--- config.mk ---
export PLATFORM = asap7
export DESIGN_NAME = shared_reg_arbiter
export DESIGN_NICKNAME = d
export VERILOG_FILES = /design/src/rtl/shared_reg_arbiter.sv
export SDC_FILE = /design/constraint.sdc
export NUM_CORES = 1
export LEC_CHECK = 0
export ABC_AREA = 1
export BUFFER_PORTS_ARGS = -buffer_cell BUFx2_ASAP7_75t_R
export CORE_ASPECT_RATIO = 0.8
export CORE_MARGIN = 1
export CORE_UTILIZATION = 45
export CORNER = TC
export CTS_CLUSTER_SIZE = 28
export DETAILED_ROUTE_END_ITERATION = 6
export PLACE_DENSITY_LB_ADDON = 0.3
export SETUP_SLACK_MARGIN = 50.0
export SYNTH_ARGS = -nofsm -noshare
export SYNTH_HDL_FRONTEND = slang
export SYNTH_SLANG_ARGS = --single-unit
--- constraint.sdc ---
# times in ps, capacitances in fF
create_clock -name clk -period 320 [get_ports clk]
set_input_delay 48 -clock clk [delete_from_list [all_inputs] [get_ports clk]]
set_output_delay 48 -clock clk [all_outputs]
set_load 5 [all_outputs]
--- src/rtl/shared_reg_arbiter.sv ---
// shared_reg_arbiter: round-robin sharing of one data register among N
// requesters; each grant loads q, then q is held for HOLD cycles.
module shared_reg_arbiter #(
    parameter int N = 4,
    parameter int W = 8,
    parameter int HOLD = 2,
    localparam int IW = (N > 1) ? $clog2(N) : 1
) (
    input  logic           clk,
    input  logic           reset,
    input  logic [N-1:0]   req,
    input  logic [N*W-1:0] wdata,
    output logic [N-1:0]   gnt,
    output logic [W-1:0]   q,
    output logic           q_valid,
    output logic [IW-1:0]  owner,
    output logic           busy
);
    localparam int CW = $clog2(HOLD + 1);

    typedef enum logic {IDLE, BUSY} state_e;

    state_e        state_q, state_d;
    logic [CW-1:0] cnt_q, cnt_d;
    logic [N-1:0]  gnt_q, gnt_d;
    logic [W-1:0]  q_q, q_d;
    logic          q_valid_q, q_valid_d;
    logic [IW-1:0] owner_q, owner_d;
    logic [IW-1:0] last_q, last_d;

    logic [W-1:0]  wd [N];
    logic [IW-1:0] win;
    logic [IW-1:0] idx;

    always_comb begin
        for (int i = 0; i < N; i++) begin
            wd[i] = wdata[i*W +: W];
        end
    end

    // Scan from farthest to nearest so the nearest set bit after last wins.
    always_comb begin
        win = last_q;
        idx = last_q;
        for (int k = N; k >= 1; k--) begin
            idx = IW'((int'(last_q) + k) % N);
            if (req[idx]) begin
                win = idx;
            end
        end
    end

    always_comb begin
        state_d   = state_q;
        cnt_d     = cnt_q;
        gnt_d     = '0;
        q_d       = q_q;
        q_valid_d = q_valid_q;
        owner_d   = owner_q;
        last_d    = last_q;
        unique case (state_q)
            IDLE: begin
                if (|req) begin
                    gnt_d[win] = 1'b1;
                    q_d        = wd[win];
                    q_valid_d  = 1'b1;
                    owner_d    = win;
                    last_d     = win;
                    cnt_d      = CW'(HOLD);
                    state_d    = BUSY;
                end
            end
            BUSY: begin
                if (cnt_q == CW'(1)) begin
                    state_d = IDLE;
                end else begin
                    cnt_d = cnt_q - CW'(1);
                end
            end
            default: state_d = IDLE;
        endcase
    end

    always_ff @(posedge clk or posedge reset) begin
        if (reset) begin
            state_q   <= IDLE;
            cnt_q     <= '0;
            gnt_q     <= '0;
            q_q       <= '0;
            q_valid_q <= 1'b0;
            owner_q   <= '0;
            last_q    <= IW'(N - 1);
        end else begin
            state_q   <= state_d;
            cnt_q     <= cnt_d;
            gnt_q     <= gnt_d;
            q_q       <= q_d;
            q_valid_q <= q_valid_d;
            owner_q   <= owner_d;
            last_q    <= last_d;
        end
    end

    assign gnt     = gnt_q;
    assign q       = q_q;
    assign q_valid = q_valid_q;
    assign owner   = owner_q;
    assign busy    = (state_q == BUSY);

endmodule

* After elaboration in Yosys (flattened, before gate mapping)
Cells that the tools add are included.
** Operators by class
- Div/mod/pow operators :: 0
- Mux-type cells :: 25
- $lt $le $gt $ge :: 7
- Shift-type cells :: 0
- Bitwise operators :: 2
- Add/sub/neg operators :: 5
- Reductions and logical operators :: 4
- Multipliers :: 0
- Equality and inequality tests :: 3
** Operators by type and width (count)
- 8-bit binary-select mux with 2-bit select :: 1
- 8-bit 2-to-1 mux :: 2
- 2-bit by 3-bit < comparator with 1-bit output, second input constant :: 5
- 2-bit 2-to-1 mux :: 6
- 1-bit binary-select mux with 2-bit select :: 4
- 4-bit 2-to-1 mux :: 2
- 1-bit 2-to-1 mux :: 7
- 2-bit by 1-bit adder with 2-bit output, second input constant :: 2
- 2-bit adder, second input constant :: 2
- 2-bit inequality test, second input constant :: 2
- 2-bit case mux with 2 select lines :: 1
- 2-bit AND reduction :: 2
- 4-bit OR reduction :: 1
- 3-bit >= comparator, second input constant :: 1
- 2-bit inverter with 3-bit output :: 1
- 1-bit demux with 2-bit select :: 1
- 2-bit by 1-bit equality test with 1-bit output, second input constant :: 1
- 2-bit by 1-bit >= comparator with 1-bit output, second input constant :: 1
- 1-bit case mux with 2 select lines :: 1
- 2-bit by 1-bit subtractor with 2-bit output, second input constant :: 1
- 1-bit logical AND :: 1
- 1-bit inverter :: 1
** Word-level totals
- Output and inout bits :: 16
- Memories :: 0
- Input port bits :: 38
- RAM bits :: 0
- Logic and storage cells :: 53
- Latch bits :: 0
- Memory bits (read-only) :: 0
- Bits in registers :: 20

* Depth between registers and ports, before layout
Gate-level depths: netlist (run 1).
- Depth in word-level cells :: 13
- Gate-level depth with buffers :: 12
- Depth with buffers taken out :: 11

* Worst setup path before layout (run 1)
Ideal clock, no wire load.
- Kind :: flip-flop to flip-flop
- From :: reg last_q[0]
- To :: reg q_q[0] (netlist: q[0])
- Path buffers :: 1
- Data arrival time :: 305.7 ps
- Path slack :: -10.6 ps
- Period minus slack after synthesis :: 330.6 ps
- Stages on the path, launching flop included :: 11
- Setup time :: 24.8 ps
- Required time :: 295.2 ps
- Cells stage by stage :: DFFASRHQNx1 -> BUFx12f -> OAI21x1 -> NOR2x1 -> NOR2x1 -> OAI21x1 -> AOI21x1 -> OAI21x1 -> OAI21x1 -> NOR2x1 -> AOI21x1
** On the way
- Word-level cells in the longest chain between the ends :: 11
- Elaborated cells on any way between the ends :: 20
- Classes of those cells :: 4 x add/sub; 15 x mux; 1 x bitwise
** RTL lines
- start, declared :: line 29 : logic [IW-1:0] last_q, last_d;
- start signal, assigned :: line 92 : last_q <= IW'(N - 1);
- start signal, assigned :: line 100 : last_q <= last_d;
- 2-bit by 1-bit adder with 2-bit output :: line 46 : idx = IW'((int'(last_q) + k) % N);
- 1-bit binary-select mux with 2-bit select :: line 47 : if (req[idx]) begin
- 1-bit 2-to-1 mux (not written as such) :: line 47
- 2-bit 2-to-1 mux (3 in series) :: line 47
- 2-bit 2-to-1 mux * :: line 47
- 2-bit inverter with 3-bit output (not written as such) * :: line 65 : q_d = wd[win];
- 8-bit binary-select mux with 2-bit select * :: line 65
- 8-bit 2-to-1 mux (not written as such) * (2 in series) :: line 65
- end signal, assigned :: line 97 : q_q <= q_d;
- end, declared :: line 26 : logic [W-1:0] q_q, q_d;
Every way passes the cells marked *; elsewhere a longest branch is shown, timed or not. The select of a mux whose other input is x is not followed.
A chain may end at the register's enable or synchronous reset.

* Final worst setup path (run 1)
Ends and elaborated chain as after synthesis.

==> results of run 1 <==
## sequential cells by signal, indices dropped and copies added (netlist names)
register / count
busy: 1
cnt_q: 2
q: 8
owner: 2
q_valid: 1
gnt: 4
last_q: 2
## worst min-delay path, stage by stage
cell and delay, ps:
BUFx2 15, INVx1 8, OAI21x1 9, NOR2x1 10, AOI21x1 9
## final cells by class
class | instances | area (µm²) | share of cell area
inverter | 44 | 1.98 | 0.0646
multi-input combinational | 122 | 12.6 | 0.411
timing repair buffer | 75 | 6.02 | 0.196
tie | 20 | 0.875 | 0.0285
clock inverter | 1 | 0.0729 | 0.00237
clock buffer | 3 | 0.219 | 0.00712
tap | 46 | 1.34 | 0.0437
sequential | 20 | 7.58 | 0.247
## layout by cell type (no fill, tap or decap)
master and instances:
TIEHIx1 20, INVx2 4, NAND2x2 4, OR3x1 1, OAI22x1 1, OR4x1 1
AND2x4 1, XOR2x2 2, AOI211x1 1, NOR2x1 43, BUFx2 56, AOI21x1 13
OA21x2 10, NAND2x1 4, BUFx3 18, OAI21x1 24, INVx3 1, INVx1 40
NOR2x2 2, AND2x2 10, AO21x1 5, DFFASRHQNx1 20, BUFx6f 4
## metrics by stage
| stage | setup slack, ps | total power [mW] | std cells | instance area, µm² | hold WS, ps |
|---|---|---|---|---|---|
| after floorplan | -10.1 | 0.618 | 209 | 23.5 | 67.8 |
| after global routing | -11.1 | 0.858 | 331 | 30.7 | 27.9 |
| after detailed placement | -10.9 | 0.735 | 317 | 29.4 | 68.4 |
| after CTS | 1.10 | 0.810 | 328 | 30.4 | 28.7 |
| after global placement | -5.60 | 0.730 | 317 | 29.4 | 67.8 |
| final | -2.13 | 0.823 | 331 | 30.7 | 28.1 |
## path summary, 6_finish.rpt
path,slack [ps],cells past startpoint,to
hold / removal,28,5,q[2]
setup reg to reg,-2,11,q[0]
hold reg to reg,66,2,q_valid
setup / recovery,-2,11,q[0]
min in group asynchronous,37,2,q[4]
max in group asynchronous,208,2,last_q[1]
## routing by layer
layer / wire, µm / vias up
M3: 215 / 108
M4: 41 / 33
M6: 0 / 0
M2: 163 / 935
M1: - / 750
M5: 29 / 0
M7: 0 / -
## power groups by stage
stage,combinational [mW],clock (mW),sequential (mW)
floorplan,0.475,0,0.142
global placement,0.587,0,0.144
detailed placement,0.591,0,0.144
CTS,0.632,0.0365,0.141
global route,0.677,0.0390,0.142
finish,0.646,0.0364,0.140
## kinds of logic after synthesis
logic type      count (synthesis)
simple gates                   66
compound gates                 54
buf+inv                        47
flops                          20
xor+xnor                        2
other cells                     1
## what timing repair did
| item | in CTS | in global routing |
|---|---|---|
| endpoints found under the setup margin | 16 | 16 |
| setup buffers | 7 | 3 |
| gates cloned | 0 | 0 |
| pin swaps | 1 | 3 |
==> results.py, run 1 <==
metrics = {
    "setup_path": {
        "worstPathRequired_ps": 352,
        "startpoint": "last_q[0]",
        "crit_path_end_kind": "flip-flop",
        "cp_cell_sequence": "BUFx3 > OAI21x1 > NOR2x1 > NOR2x1 > OAI21x1 > AOI21x1 > OAI21x1 > BUFx6f > OAI21x1 > NOR2x1 > AOI21x1",
        "setup.worst_path.class": "reg2reg",
        "path_buf_inv": 2,
        "reg2reg_from": "last_q[0]",
        "critPathMaxStageDelay_ps": 78,
        "cp_common_cell": "OAI21x1",
        "crit_arrival_ps": 354,
        "worst-path-max-fanout": 8,
        "crit_family": "compound AO/OA/AOI/OAI gates",
        "start_kind": "flip-flop",
        "critPathSlowestCell": "DFFASRHQNx1",
    },
    "synth": {
        "ys_seq_elements": 20,
        "synthMostInstantiatedCell": "NOR2x1",
        "yosys.area_share.simple": 0.274,
        "ys_types": 21,
        "synth_top_area_share": 0.335,
        "synth_warnings": 1,
        "synth_commonest_cells": "NOR2x1, INVx1, OAI21x1",
        "synth_top_cell_by_area": "DFFASRHQNx1",
        "synthArstFlopShare": 1.00,
        "synth-compound-area-share": 0.269,
        "ys_top_cells_by_area": "DFFASRHQNx1, NOR2x1, OAI21x1",
        "synth_comb_area_leader": "simple AND/OR/NAND/NOR gates",
        "syn_avg_cell_area_um2": 0.119,
        "yosysSeqAreaShare": 0.335,
        "syn_area_um2": 22.6,
        "synth_cells": 190,
        "synthAdderAreaFrac": 0,
        "synth_xor_area_frac": 0.0142,
        "ys.flop_type": "DFFASRHQNx1",
    },
    "power": {
        "vdd_ir_drop_max_mv": 9.87,
        "combPwrFrac": 0.785,
        "power.leakage_nw": 21.4,
        "p_clk_frac": 0.044,
        "seqPwrFrac": 0.170,
        "swShare": 0.507,
        "p_int_uw": 406,
        "net-switching-power_uw": 417,
        "powerDensity_nw_per_um2": 26800,
    },
    "sta": {
        "fin_skew_ps": 4.09,
        "tns_ps": -4.51,
        "rsz0062_at_grt": "true",
        "fmax_mhz": 3100,
        "setup_viol": 3,
        "layout_setup_ws_ps": -2.13,
        "maxSlewViolCount": 0,
        "fin_crit_sh": 1.01,
        "layout_min_cycle_time_ps": 322,
        "max_slew_margin": 0.447,
        "worstMarginPinSlew_ps": 177,
        "hold_violations": 0,
    },
    "clocking": {
        "holdBufCountCts": 0,
        "cts_sinks": 20,
        "cts_resized": 0,
        "htreeDepth": 1,
        "clock_path_buffers": 2,
        "clk_latency_ps": 48,
        "cts_tree": "built",
        "clk_pin_slew_ps": 38,
        "cts_inserted_buffers": 3,
        "cts_root_buf": "BUFx2",
    },
    "placement": {
        "gp_congestion": 0.505,
        "numPortBuffers": 53,
        "hpwl_um": 365,
    },
    "global_route": {
        "grt_max_degree": 21,
        "grt-ovfl-total": 0,
        "busiest_layer": "M2",
        "grt_util_all_layers": 0.0723,
        "grt_pass1_wl_um": 776,
        "grt_use_m3": 0.146,
        "grtUsagem4": 0.0206,
        "use_m2": 0.153,
        "grt_pass1_vias": 1850,
    },
    "layout": {
        "area_delta_synth_final_pct": 35.7,
        "fillers": 297,
        "antenna-diode-count": 0,
        "final_nets": 324,
        "finish.utilization": 0.627,
        "drive_gt1_frac": 0.393,
    },
    "run": {
        "max_cap_violations": 0,
    },
    "die": {
        "dieArea_um2": 82.8,
        "ios": 54,
        "coreArea_um2": 49.0,
        "die_x_um": 9.93,
        "start_util": 0.462,
        "rows": 23,
        "fp.dieH_um": 8.34,
    },
    "route": {
        "via_per_inst": 5.52,
        "drt-total-wl_um": 450,
        "first_pass_iters": 2,
        "drtIter0Drc": 23,
        "num_vias": 1826,
        "wl_per_cell_um": 1.36,
        "drc": 0,
        "postRouteAntennaNets": 0,
    },
    "run_status": {
        "violations": "negative setup slack",
        "outcome": "complete, but fails checks",
    },
    "min_path": {
        "hold_start": "wdata[18]",
        "hp-class": "in2reg",
    },
}
(Power assumes the default switching activity.)
==> inputs of run 2 (changes only) <==
- CORE_UTILIZATION: 45 -> 47
- PLACE_DENSITY: default -> 0.76
- PLACE_DENSITY_LB_ADDON: 0.3 -> default
==> results.py, run 2 (synthesized netlist as in run 1, its figures left out) <==
metrics = {
    "run_status": {
        "outcome": "completed",
    },
    "sta": {
        "worstMarginPinSlew_ps": 179,
        "fin_hold_ws_ps": 28.7,
        "setup_viol": 0,
        "maxSlewViolCount": 0,
        "fin_crit_sh": 0.998,
        "max_slew_margin": 0.439,
        "layout_setup_ws_ps": 0.552,
        "fmax_mhz": 3130,
        "hold_violations": 0,
        "rsz0062_at_grt": "true",
        "fin_skew_ps": 5.07,
        "layout_min_cycle_time_ps": 319,
    },
    "setup_path": {
        "reg2reg_to": "q[3]",
        "start_kind": "flip-flop",
        "crit_arrival_ps": 351,
        "r2r_slack_ps": 0.6,
        "r2r_cells": 11,
        "startpoint": "last_q[0]",
        "worstPathRequired_ps": 351,
        "worst-path-max-fanout": 8,
        "cp-endpoint": "q[3]",
        "critPathSlowestCell": "DFFASRHQNx1",
        "cp_common_cell": "OAI21x1",
        "cp_cell_sequence": "BUFx3 > BUFx6f > OAI21x1 > NAND2x2 > AND2x4 > AOI21x1 > OAI21x1 > BUFx6f > OAI21x1 > NOR2x1 > AOI21x1",
        "setup.worst_path.class": "reg2reg",
        "reg2reg_from": "last_q[0]",
        "critPathMaxStageDelay_ps": 82,
        "crit_path_end_kind": "flip-flop",
    },
    "layout": {
        "final_area_um2": 31.4,
        "largest_register_ffs": 8,
        "layout_commonest_cell": "BUFx2",
        "mostFrequentLayoutCells": "BUFx2, NOR2x1, INVx1",
        "area_delta_synth_final_pct": 38.7,
        "fillers": 292,
        "final_nets": 329,
        "finish.utilization": 0.684,
        "drive_gt1_frac": 0.421,
        "antenna-diode-count": 0,
    },
    "power": {
        "power_uw": 850,
        "net-switching-power_uw": 427,
        "swShare": 0.503,
        "p_clk_frac": 0.042,
        "combPwrFrac": 0.792,
        "seqPwrFrac": 0.166,
        "powerDensity_nw_per_um2": 27100,
        "p_int_uw": 422,
        "power.leakage_nw": 22.4,
        "vdd_ir_drop_max_mv": 9.24,
    },
    "route": {
        "wl_m4_um": 46,
        "via_per_inst": 5.49,
        "highest_layer": "M5",
        "wl_m2_um": 182,
        "drc": 0,
        "first_pass_iters": 3,
        "drtIter0Drc": 15,
        "num_vias": 1835,
        "m3_length_um": 209,
        "postRouteAntennaNets": 0,
        "drt-total-wl_um": 467,
        "wl_per_cell_um": 1.40,
    },
    "global_route": {
        "grt_max_degree": 21,
        "grt_pass1_vias": 1794,
        "grt_util_all_layers": 0.0762,
        "grt_pass1_wl_um": 792,
        "grt-ovfl-total": 0,
    },
    "clocking": {
        "htreeDepth": 1,
        "cts_sinks": 20,
        "holdBufCountCts": 0,
        "clk_pin_slew_ps": 39,
        "clock_path_buffers": 2,
        "clk_latency_ps": 49,
        "cts_inserted_buffers": 3,
        "cts_root_buf": "BUFx2",
        "cts_tree": "built",
    },
    "placement": {
        "pre_cts_ws_ps": -15.4,
        "place_area_um2": 29.3,
        "hpwl_um": 368,
        "gp_congestion": 0.507,
        "numPortBuffers": 53,
    },
    "die": {
        "die_x_um": 9.76,
        "fp.dieH_um": 8.21,
        "start_util": 0.493,
        "rows": 22,
        "coreArea_um2": 45.9,
        "ios": 54,
        "dieArea_um2": 80.1,
    },
    "run": {
        "max_cap_violations": 0,
    },
    "min_path": {
        "hp-class": "in2reg",
    },
}
==> run 2: timing repair <==
item                       CTS  global route
pin swaps                   10             5
setup endpoints to repair   16            16
gates cloned                 0             0
gates resized for setup      4             6
setup buffers               11             4
==> run 2: worst min-delay path by stage <==
stage | start | endpoint | slack, ps | cells past startpoint
2_1_floorplan | reset | busy | 68 | 1
6_report | wdata[2] | q[2] | 29 | 4
5_1_grt | wdata[4] | q[4] | 29 | 4
4_1_cts | wdata[2] | q[2] | 29 | 4
3_3_place_gp | q_valid | q_valid | 68 | 2
3_5_place_dp | q_valid | q_valid | 68 | 2
==> run 2: layout make-up <==
| class | instances | area (µm²) | share of cell area |
|---|---|---|---|
| multi-input cells | 122 | 12.8 | 0.407 |
| repair buffers | 80 | 6.52 | 0.208 |
| tie cells | 20 | 0.875 | 0.0279 |
| inverters | 44 | 2.06 | 0.0655 |
| clock inverters | 1 | 0.0729 | 0.00232 |
| well taps | 44 | 1.28 | 0.0409 |
| clock buffers | 3 | 0.219 | 0.00697 |
| flip-flops and latches | 20 | 7.58 | 0.242 |
==> run 2: power groups by stage <==
stage / clock, mW / sequential, mW / combinational (mW)
after floorplan: 0 / 0.142 / 0.475
after global placement: 0 / 0.144 / 0.589
after detailed placement: 0 / 0.144 / 0.591
after CTS: 0.0365 / 0.141 / 0.650
after global routing: 0.0378 / 0.143 / 0.705
final: 0.0361 / 0.141 / 0.673
==> run 2: per-stage QoR <==
step | cells | TNS (ps)
6_report | 334 | 0
5_1_grt | 334 | -75.3
4_1_cts | 330 | 0
3_3_place_gp | 315 | -32.5
3_5_place_dp | 315 | -94.7
2_1_floorplan | 209 | -79.3
==> run 2: per-layer routing <==
layer	global-route usage	vias to the layer above
M7	0	-
M2	0.177	929
M3	0.144	115
M1	-	760
M4	0.0194	31
M5	0.0324	0
M6	0	0
==> run 2: critical path, delay by kind of cell, from the launching register on <==
kind / cells / cell delay [ps]
AOI/OAI and AO/OA: 5 / 91
buffers and inverters: 3 / 78
DFF: 1 / 82
and+or+nand+nor: 3 / 49
